**src/rtl/lcd_serial_decoder.sv**
```systemverilog
// PCD8544 (Nokia 5110) serial bus receiver: decodes command/data bytes, tracks
// the controller's address/mode state and emits a byte-write stream for a shadow frame.
`timescale 1ns/1ps
module lcd_serial_decoder #(
  parameter int COLS  = 84,
  parameter int BANKS = 6,
  parameter int XW    = 7,
  parameter int YW    = 3,
  parameter int CW    = 16
) (
  input  logic              Clock,
  input  logic              nReset,
  input  logic              nRES,
  input  logic              SCLK,
  input  logic              SDIN,
  input  logic              DnC,
  input  logic              nSCE,
  output logic              wr_en,
  output logic [XW+YW-1:0]  wr_addr,
  output logic [7:0]        wr_data,
  output logic [XW-1:0]     cur_x,
  output logic [YW-1:0]     cur_y,
  output logic              power_down,
  output logic              vaddr,
  output logic              ext_instr,
  output logic [1:0]        disp_mode,
  output logic [CW-1:0]     data_count,
  output logic [CW-1:0]     cmd_count,
  output logic              proto_err,
  output logic [CW-1:0]     err_count
);
  localparam logic [7:0] COLS8  = 8'(COLS);
  localparam logic [7:0] BANKS8 = 8'(BANKS);

  typedef enum logic {IDLE, SHIFT} state_t;

  logic [1:0] nres_q, sclk_q, sdin_q, dnc_q, nsce_q;
  logic       sclk_d;
  logic       nres_ok, rise, nsce;

  always_ff @(posedge Clock or negedge nReset)
    if (!nReset) begin
      nres_q <= '0; sclk_q <= '0; sdin_q <= '0; dnc_q <= '0; nsce_q <= '0; sclk_d <= 1'b0;
    end else begin
      nres_q <= {nres_q[0], nRES};
      sclk_q <= {sclk_q[0], SCLK};
      sdin_q <= {sdin_q[0], SDIN};
      dnc_q  <= {dnc_q[0],  DnC};
      nsce_q <= {nsce_q[0], nSCE};
      sclk_d <= sclk_q[1];
    end

  assign nres_ok = nres_q[1];
  assign rise    = sclk_q[1] & ~sclk_d;
  assign nsce    = nsce_q[1];

  state_t     state, state_nx;
  logic [2:0] bit_cnt;
  logic [7:0] sh, byte_r;
  logic       dc_r, byte_vld;
  logic       shift_en, done, abort;

  always_ff @(posedge Clock or negedge nReset)
    if (!nReset)       state <= IDLE;
    else if (!nres_ok) state <= IDLE;
    else               state <= state_nx;

  always_comb begin
    state_nx = state;
    case (state)
      IDLE:    if (!nsce) state_nx = SHIFT;
      SHIFT:   if (nsce)  state_nx = IDLE;
      default: state_nx = IDLE;
    endcase
  end

  // A last bit seen together with nSCE rising still completes the byte.
  always_comb begin
    shift_en = (state == SHIFT) && rise && (!nsce || bit_cnt == 3'd7);
    done     = shift_en && (bit_cnt == 3'd7);
    abort    = (state == SHIFT) && nsce && (bit_cnt != 3'd0) && !done;
  end

  always_ff @(posedge Clock or negedge nReset)
    if (!nReset) begin
      bit_cnt <= '0; sh <= '0; byte_r <= '0; dc_r <= 1'b0; byte_vld <= 1'b0;
    end else if (!nres_ok) begin
      bit_cnt <= '0; sh <= '0; byte_r <= '0; dc_r <= 1'b0; byte_vld <= 1'b0;
    end else begin
      byte_vld <= done;
      if (shift_en) begin
        sh      <= {sh[6:0], sdin_q[1]};
        bit_cnt <= bit_cnt + 3'd1;
      end else if (state == IDLE || nsce) begin
        bit_cnt <= '0;
      end
      if (done) begin
        byte_r <= {sh[6:0], sdin_q[1]};
        dc_r   <= dnc_q[1];
      end
    end

  logic is_data, is_cmd;
  logic c_nop, c_fs, c_dm, c_y, c_x, c_h1, y_ok, x_ok, cmd_err;

  always_comb begin
    is_data = byte_vld && dc_r;
    is_cmd  = byte_vld && !dc_r;
    c_nop   = byte_r == 8'h00;
    c_fs    = byte_r[7:5] == 3'b001;
    c_dm    = !ext_instr && byte_r[7:3] == 5'b00001 && !byte_r[1];
    c_y     = !ext_instr && byte_r[7:3] == 5'b01000;
    c_x     = !ext_instr && byte_r[7];
    c_h1    = ext_instr && (byte_r[7:2] == 6'b000001 || byte_r[7:3] == 5'b00010 || byte_r[7]);
    y_ok    = {5'd0, byte_r[2:0]} < BANKS8;
    x_ok    = {1'b0, byte_r[6:0]} < COLS8;
    cmd_err = is_cmd && !(c_nop || c_fs || c_dm || (c_y && y_ok) || (c_x && x_ok) || c_h1);
  end

  logic [XW-1:0] x_nx;
  logic [YW-1:0] y_nx;
  logic          x_end, y_end;

  always_comb begin
    x_end = cur_x == XW'(COLS - 1);
    y_end = cur_y == YW'(BANKS - 1);
    if (!vaddr) begin
      x_nx = x_end ? '0 : cur_x + XW'(1);
      y_nx = x_end ? (y_end ? '0 : cur_y + YW'(1)) : cur_y;
    end else begin
      y_nx = y_end ? '0 : cur_y + YW'(1);
      x_nx = y_end ? (x_end ? '0 : cur_x + XW'(1)) : cur_x;
    end
  end

  always_ff @(posedge Clock or negedge nReset)
    if (!nReset) begin
      wr_en <= 1'b0; wr_addr <= '0; wr_data <= '0; cur_x <= '0; cur_y <= '0;
      power_down <= 1'b1; vaddr <= 1'b0; ext_instr <= 1'b0; disp_mode <= '0;
    end else if (!nres_ok) begin
      wr_en <= 1'b0; wr_addr <= '0; wr_data <= '0; cur_x <= '0; cur_y <= '0;
      power_down <= 1'b1; vaddr <= 1'b0; ext_instr <= 1'b0; disp_mode <= '0;
    end else begin
      wr_en <= is_data;
      if (is_data) begin
        wr_addr <= {cur_y, cur_x};
        wr_data <= byte_r;
      end
      // Address advances in the cycle after the write strobe.
      if (wr_en) begin
        cur_x <= x_nx;
        cur_y <= y_nx;
      end else if (is_cmd) begin
        if (c_fs) {power_down, vaddr, ext_instr} <= byte_r[2:0];
        if (c_dm) disp_mode <= {byte_r[2], byte_r[0]};
        if (c_y && y_ok) cur_y <= YW'(byte_r[2:0]);
        if (c_x && x_ok) cur_x <= XW'(byte_r[6:0]);
      end
    end

  // Statistics survive the bus nRES; only nReset clears them.
  always_ff @(posedge Clock or negedge nReset)
    if (!nReset) begin
      data_count <= '0; cmd_count <= '0; err_count <= '0; proto_err <= 1'b0;
    end else if (nres_ok) begin
      if (is_data && data_count != '1) data_count <= data_count + CW'(1);
      if (is_cmd && cmd_count != '1)   cmd_count  <= cmd_count + CW'(1);
      if (abort || cmd_err) begin
        proto_err <= 1'b1;
        if (err_count != '1) err_count <= err_count + CW'(1);
      end
    end
endmodule

```
**config.mk**
```make
export PLATFORM = asap7
export DESIGN_NAME = lcd_serial_decoder
export DESIGN_NICKNAME = d
export VERILOG_FILES = /design/src/rtl/lcd_serial_decoder.sv
export SDC_FILE = /design/constraint.sdc
export NUM_CORES = 1
export LEC_CHECK = 0
export ABC_AREA = 1
export BUFFER_PORTS_ARGS = -buffer_cell BUFx2_ASAP7_75t_R
export CORE_MARGIN = 2
export CORE_UTILIZATION = 60
export CORNER = WC
export DETAILED_ROUTE_END_ITERATION = 12
export PLACE_DENSITY = 0.81
export SETUP_SLACK_MARGIN = 40.0
export SLEW_MARGIN = 20
export SYNTH_ARGS = -nofsm -noshare
export SYNTH_HDL_FRONTEND = slang
export SYNTH_SLANG_ARGS = --single-unit
```
**constraint.sdc**
```tcl
# times in ps, capacitances in fF
create_clock -name Clock -period 1030 [get_ports Clock]
set_clock_uncertainty 10 [all_clocks]
set_input_delay 51.5 -clock Clock [delete_from_list [all_inputs] [get_ports Clock]]
set_output_delay 51.5 -clock Clock [all_outputs]
set_load 1 [all_outputs]
```
# After elaboration in Yosys (flattened, before gate mapping)
# Cells that the tools add are included.
[totals]
elab_cells = 151
ff_bits = 115
out_inout_bits = 83
input_bits = 7
[op_classes]
eq_ne = 24
n_reduce_logical = 44
n_lt_le_gt_ge = 2
n_mux = 47
n_bitwise = 3
n_addsub = 6
[op_table]
columns = ["operator", "n"]
rows = [
  ["$mux 7", 9],
  ["$add 16x1->16 const B", 3],
  ["$ne 16x16->1 const B", 3],
  ["$mux 8", 4],
  ["$mux 3", 10],
  ["$mux 10", 2],
  ["$logic_and 1x1->1", 18],
  ["$mux 1", 18],
  ["$reduce_and 3->1", 5],
  ["$ne 2x1->1 const B", 6],
  ["$logic_or 1x1->1", 10],
  ["$ne 3x2->1 const B", 3],
  ["$logic_not 8->1", 1],
  ["$mux 2", 4],
  ["$ne 4x3->1 const B", 2],
  ["$add 7x1->7 const B", 1],
  ["$eq 7x7->1 const B", 1],
  ["$lt 7x7->1 const B", 1],
  ["$add 3x1->3 const B", 2],
  ["$eq 3x3->1 const B", 2],
  ["$eq 6x1->1 const B", 1],
  ["$logic_not 1->1", 6],
  ["$reduce_and 2->1", 3],
  ["$eq 5x1->1 const B", 1],
  ["other kinds (9)", 10],
]

# Logic depth before layout (Yosys ltp)
# Gate-level depths: netlist of run 1.
[logic_depth]
word_depth = 11
depth_mapped = 11
ltp_nobuf = 9

# Worst setup path after synthesis of run 1
# OpenSTA, ideal clock, no wires.
[synth_path]
path_kind = "reg-to-reg"
start = "register byte_r[5]"
end = "register err_count[10]"
stages_incl_launch_ff = 10
path_slack_ps = 563.5
path_buffers = 1
arrival_ps = 420.1
t_required_ps = 983.6
period_less_slack_ps = 466.5
setup_ps = 36.4
path_cell_list = "DFFASRHQNx1 > NAND2x2 > NOR2x2 > NAND2x1 > AO21x2 > INVx2 > OAI21x1 > NAND2x2 > BUFx12f > OAI21x1"
[synth_via]
elab_chain_cells = 11
word_cells_on_any_way = 24
classes_between = "1 x order compare; 5 x eq/ne; 18 x reduce/logical"
[synth_rtl]
columns = ["element", "line", "rtl"]
rows = [
  ["start: declaration", "59", "logic [7:0] sh, byte_r;"],
  ["start signal: assignment", "98", "byte_r <= {sh[6:0], sdin_q[1]};"],
  ["branches (longest 6 deep; another with $lt 7x7->1)", "--", ""],
  ["$logic_or 1x1->1 (*)", "117", "cmd_err = is_cmd && !(c_nop || c_fs || c_dm || (c_y && y_ok) || (c_x && x_ok) || c_h1);"],
  ["$logic_not 1->1 (*)", "117", ""],
  ["$logic_and 1x1->1 (*)", "117", ""],
  ["$logic_or 1x1->1 (*)", "168", "if (abort || cmd_err) begin"],
  ["$reduce_and 3->1 (no line) (*)", "--", ""],
  ["end signal: assignment", "170", "if (err_count != '1) err_count <= err_count + CW'(1);"],
  ["end: declaration", "30", "output logic [CW-1:0] err_count"],
]
# Every way passes the cells marked *.
# A chain may end at the register's enable or synchronous reset.

# Worst setup path after layout of run 1
[layout_path]
start = "register nres_q[1]"
end = "register err_count[10]"
[layout_via]
elab_chain_cells = 1
[layout_rtl]
columns = ["element", "line", "rtl"]
rows = [
  ["start: declaration", "37", "logic [1:0] nres_q, sclk_q, sdin_q, dnc_q, nsce_q;"],
  ["start signal: assignment", "45", "nres_q <= {nres_q[0], nRES};"],
  ["$reduce_and 3->1 (no line)", "--", ""],
]
# Every way passes these cells.

==> results of run 1 <==
## worst min-delay path by stage
| stage | from | end | slack, ps | cells past startpoint |
|---|---|---|---|---|
| after CTS | SDIN | sdin_q[0] | 20 | 5 |
| after global routing | SDIN | sdin_q[0] | 18 | 5 |
| after global placement | SDIN | sdin_q[0] | 48 | 1 |
| after detailed placement | DnC | dnc_q[0] | 48 | 1 |
| final | SDIN | sdin_q[0] | 26 | 5 |
| after floorplan | nReset | power_down | -1 | 0 |
## cells by family after synthesis
kind of cell,count (synthesis),share of synthesized area
AOI/OAI and AO/OA,147,0.175
xor gates and xnor gates,35,0.0580
buffers and inverters,158,0.0936
DFF,115,0.451
other,1,0.000452
and+or+nand+nor,207,0.223
## state kept, by name (all words and copies together), names as in the netlist, 2 cells and up
| signal | flops |
|---|---|
| dnc_q | 2 |
| nsce_q | 2 |
| err_count | 16 |
| byte_r | 8 |
| wr_addr | 10 |
| disp_mode | 2 |
| cur_y | 3 |
| cmd_count | 16 |
| sdin_q | 2 |
| sclk_q | 2 |
| sh | 7 |
| bit_cnt | 3 |
| nres_q | 2 |
| cur_x | 7 |
| data_count | 16 |
| wr_data | 8 |
## synth_stat cells (all sizes together)
cell type  number  area [um2]
DFFASRHQN     115        43.6
AOI21          20        2.33
AND2           15        1.37
NAND3          10        2.39
TIEHI           1      0.0437
INV           135        6.50
NOR2           72        6.77
AND3           17        1.50
BUF            23        2.55
OAI21          50        5.83
OR3            13        1.14
AO21           28        2.49
OA21           11        1.12
XNOR2           3       0.481
AO22           24        3.15
AO32            2       0.233
AOI22           6       0.875
AND4            1       0.102
XOR2           32        5.13
OAI22           6       0.875
NAND2          70        6.53
OR4             2       0.219
NOR3            7        1.52
## cell type report
class	instances	area (um2)
Multi-Input combinational cell	389	44.1
Sequential cell	115	43.6
Fill cell	772	40.7
Timing Repair Buffer	121	9.13
Inverter	135	6.50
Tie cell	115	5.03
Clock buffer	23	4.43
Tap cell	92	2.68
Clock inverter	9	0.802
## power groups by stage
stage	combinational, mW	clock [mW]	sequential [mW]
final	0.0145	0.118	0.0634
after global routing	0.0155	0.123	0.0634
after floorplan	0.00940	0	0.0644
after detailed placement	0.0129	0	0.0647
after global placement	0.0127	0	0.0647
after CTS	0.0144	0.119	0.0634
## timing repair
| item | CTS | global route |
|---|---|---|
| endpoints found under the hold margin | 85 | 0 |
| setup endpoints to repair | 0 | 0 |
| hold buffers | 25 | 0 |
## worst max-delay path, stage by stage (launching register included)
cell	delay, ps
DFFASRHQNx1	147
BUFx2	86
INVx4	40
NAND3x2	49
NOR2x1	29
NAND2x1	23
NOR3x1	26
AOI21x1	55
BUFx4f	56
BUFx3	41
OAI21x1	20
OAI21x1	17
## per-stage QoR
| stage | setup slack, ps | instances |
|---|---|---|
| after global placement | 393 | 937 |
| after detailed placement | 393 | 940 |
| after floorplan | 564 | 777 |
| after CTS | 389 | 997 |
| final | 385 | 999 |
| after global routing | 362 | 999 |
## per-layer routing
layer | up-vias | wire length (um)
M6 | 0 | 0
M3 | 355 | 976
M2 | 3590 | 665
M7 | - | 0
M5 | 0 | 55
M1 | 2419 | -
M4 | 74 | 152
==> key figures, run 1 <==
Finish
  • Fin nets: 901
  • Core Util, Final: 0.741
  • ANT cells: 0
  • Share of cells above drive strength 1: 0.307
  • Synthesis-to-finish area growth: 20.1%
  • Design Area, Final: around 120 um2
  • Most frequent cells in the layout: DFFASRHQNx1 (115), TIEHIx1 (115), BUFx2 (115)

STA
  • Crit path time final: about 650 ps
  • Final Max Tran Viols: 0
  • Max transition margin: 0.286
  • Setup TNS Final: 0 ps
  • Peak Freq: around 1.6 GHz
  • RSZ-0062 raised after global routing: false
  • Fin. Hold Viols: 0
  • Least-Margin Pin Slew: 229 ps
  • Hold slack: 26.0 ps
  • Setup-failing EPs final: 0
  • Final period util: 0.626

CTS
  • CTS tree: done
  • H-Tree Depth: 4
  • Clk slew on worst S/H paths: 22 ps
  • Root Buffer: BUFx4
  • Clock buffer depth: 2
  • CTS Buf Count: 17
  • Setup Buffers After CTS: 0
  • Latest clock arrival within the worst-skew pair: 122 ps
  • CTS sink count: 115

Critical path
  • CP Data Arrival Time: between 700 and 800 ps
  • Reg2reg end: err_count[10]
  • Critical path fanouts, max: 11
  • Critical Path RT: ~1100 ps
  • Number of cells on the worst reg-to-reg path: 11
  • R2r startpoint: nres_q[1]
  • Crit Path Class: flop to flop
  • R2R Setup Slk: approximately 380 ps
  • Worst setup SP type: flop
  • Critical Path End Type: flop
  • Crit path from: nres_q[1]
  • Critical path endpoint: err_count[10]

Power
  • PwrDens: roughly 1700 nW/um2
  • Sw Share: 0.285
  • Worst IR Drop VDD: 0.819 mV
  • Final Power: 196 uW
  • Psw: 55.9 uW
  • Clock power frac: 0.603
  • Logic gate share of total power: 0.074
  • Pleak: 1310 nW
  • Sequential share of power: 0.323
  • Internal power: approximately 140 uW

GRT
  • Grt M3 use: 0.177
  • First-pass GRT wire length: 3030 um
  • Overall Global Routing Usage: 0.0822
  • GRT M4 Usage: 0.0220
  • Total grt overflow: 0
  • M2 usage: 0.177
  • Gr busiest metal: M3
  • Pin count of the biggest net entering global routing: just over 60
  • Vias in the first global route: 6,190

Yosys
  • Number of library cell types mapped by synthesis: 38
  • Syn avg cell area: 0.146 um2
  • Mapped Cells: 663
  • Cell area after synthesis: 96.8 um2
  • FF+latch count, synth: 115
  • Sequential-to-total area share from yosys stat: 0.451
  • Synth Warn #: 1

Routing
  • Vias post-DR: 6,438
  • Final WL: approximately 1800 um
  • Vias per std cell: 6.44
  • Remaining DRCs: 0
  • Post-DRT Antenna Nets: 0
  • Starting DRC count in detailed routing: between 100 and 150
  • Pre-antenna DRT Iters: 4
  • Routed len/inst: 1.85 um

Floorplan
  • Die Area: 279 um2
  • Starting density of the core: 0.617
  • I/O pins: 90
  • DIE WIDTH: 16.7 um
  • Die H: around 17 um
  • Num rows: 46
  • Core footprint: 157 um2

Placed design
  • Final Wtd Congestion: around 0.58
  • DP Area: 109 um2
  • IO Port Bufs: 89
  • Post-DP HPWL: between 1000 and 1500 um

Hold path
  • Min-delay worst type: input pin to flop

Flow run
  • Max cap viols: 0

Outcome
  • Status: complete, no violations
Note: power is estimated with default switching activity, not from simulation.
==> run 2, diff against run 1 <==
- CORE_UTILIZATION: 60 -> 53
- PLACE_DENSITY: 0.81 -> 0.76
- clock period: 1030 -> 580 ps (I/O delays scaled with it)
==> run 2 against run 1 <==
  * Via count hardly changed
  * Fmax rose by 25%
  * Clock-buffer cell count down 5
  * Wire length grew 1.4%
  * Sequential power increased by 77%
  * Worst setup slack worse by 320 ps
  * Clock power is 73% higher
  * Combinational power grew 83%
  * Largest cell class unchanged
==> key figures, run 2 (synthesis gave the netlist of run 1 again) <==
Routing
  • Vias post-DR: 6,433
  • Routed len/inst: 1.84 um
  • Post-DRT Antenna Nets: 0
  • Remaining DRCs: 0
  • Starting DRC count in detailed routing: 96
  • Vias per std cell: 6.33
  • Final WL: 1870 um
  • Pre-antenna DRT Iters: 2

STA
  • Final Max Tran Viols: 0
  • RSZ-0062 raised after global routing: false
  • Final period util: 0.887
  • Setup TNS Final: 0 ps
  • Peak Freq: 1.94 GHz
  • Setup-failing EPs final: 0
  • Crit path time final: 515 ps
  • Hold slack: 1.51 ps
  • Fin. Hold Viols: 0
  • Max transition margin: 0.444
  • Least-Margin Pin Slew: 178 ps

Floorplan
  • Core footprint: between 150 and 200 um2
  • Starting density of the core: 0.544
  • Die H: 17.5 um
  • I/O pins: 90
  • Die Area: 307 um2
  • DIE WIDTH: 17.5 um
  • Num rows: 49

Power
  • Worst IR Drop VDD: 1.50 mV
  • Logic gate share of total power: 0.077
  • Psw: 110 uW
  • Sequential share of power: 0.327
  • Clock power frac: 0.596
  • Sw Share: 0.322
  • Internal power: 231 uW
  • PwrDens: between 2000 and 3000 nW/um2
  • Pleak: between 1000 and 1500 nW

GRT
  • Total grt overflow: 0
  • Overall Global Routing Usage: 0.0755
  • Pin count of the biggest net entering global routing: 76
  • First-pass GRT wire length: just over 3000 um
  • Vias in the first global route: between 6,000 and 7,000

Critical path
  • R2R Setup Slk: 65 ps
  • Critical Path RT: 660 ps
  • Worst setup SP type: flop
  • Critical Path End Type: flop
  • Crit Path Class: flop to flop
  • R2r startpoint: byte_r[3]
  • Critical path fanouts, max: 10
  • Number of cells on the worst reg-to-reg path: 8
  • CP Data Arrival Time: 595 ps
  • Reg2reg end: cur_x[0]

CTS
  • Clock buffer depth: 2
  • CTS sink count: 115
  • Latest clock arrival within the worst-skew pair: 123 ps
  • H-Tree Depth: 4
  • CTS tree: done
  • CTS Buf Count: 17
  • Clk slew on worst S/H paths: 24 ps
  • Root Buffer: BUFx4

Flow run
  • Max cap viols: 0

Finish
  • Leading registers by flop count: cmd_count (16), data_count (16), err_count (16)
  • Fin cells: 1,017
  • Share of cells above drive strength 1: 0.316
  • Core Util, Final: 0.661
  • Leading cell type in the layout, fill and taps excluded: BUFx2
  • Fin nets: 913
  • ANT cells: 0
  • Synthesis-to-finish area growth: 21.5%
  • Most frequent cells in the layout: BUFx2 (127), DFFASRHQNx1 (115), TIEHIx1 (115)

Placed design
  • Post-DP HPWL: about 1400 um
  • Inst Count DP: 948
  • IO Port Bufs: 89
  • Final Wtd Congestion: roughly 0.56

Hold path
  • Min-delay worst type: input pin to asynchronous set/reset pin

Outcome
  • Status: complete, no violations
run 2: changes by cell type in the layout (fill, tap and decap cells not counted), sizes merged:
cell,before,now
BUF,144,151
CKINVDC,0,2
INV,144,147
run 2: layout make-up:
class / count / area, um2
fill: 924 / 60.3
timing repair buffer: 133 / 10.1
tap: 98 / 2.86
clock buffer: 18 / 3.57
clock inverter: 14 / 1.91
multi-input combinational: 389 / 44.1
tie: 115 / 5.03
inverter: 135 / 6.50
sequential: 115 / 43.6
run 2: worst max-delay path, cell delays in order (launching register included):
cell and delay, ps:
DFFASRHQNx1 138, INVx2 54, NOR2x1 36, NAND2x1 30, OAI21x1 28, AOI21x1 90
INVx3 42, NOR2x1 23, AO21x1 27
run 2: what timing repair did:
action,in CTS,in global routing
hold buffers,29,0
setup buffers,3,5
endpoints found under the hold margin,80,0
endpoints found under the setup margin,4,4
pin swaps,0,1
run 2: per-layer routing:
layer / vias up / track usage / wire length [um]
M1: 2445 / - / -
M2: 3561 / 0.163 / 672
M3: 353 / 0.159 / 970
M4: 74 / 0.0257 / 171
M5: 0 / 0.0204 / 59
M6: 0 / 0 / 0
M7: - / 0 / 0
run 2: per-stage QoR:
| stage | power [mW] | instance area [um2] | setup WS (ps) |
|---|---|---|---|
| 2_1_floorplan | 0.130 | 102 | 114 |
| 3_3_place_gp | 0.137 | 109 | 50.6 |
| 3_5_place_dp | 0.137 | 109 | 36.1 |
| 4_1_cts | 0.345 | 117 | 56.1 |
| 5_1_grt | 0.354 | 118 | 47.2 |
| 6_report | 0.343 | 118 | 65.3 |
run 2: power groups by stage:
stage / Combinational [mW] / Sequential, mW / Clock (mW)
final: 0.0265 / 0.112 / 0.204
after global routing: 0.0283 / 0.112 / 0.213
after CTS: 0.0262 / 0.112 / 0.207
after detailed placement: 0.0227 / 0.115 / 0
after global placement: 0.0224 / 0.115 / 0
after floorplan: 0.0161 / 0.114 / 0
run 2: how the worst max path moves through the flow:
stage	start	endpoint	slack (ps)	cells after the start
finish	byte_r[3]	cur_x[0]	65	8
global route	byte_r[3]	err_count[10]	47	8
CTS	cmd_count[0]	cmd_count[13]	56	8
detailed placement	nres_q[1]	cur_x[0]	36	8
global placement	nres_q[1]	cur_x[0]	51	8
floorplan	byte_r[5]	err_count[10]	114	9
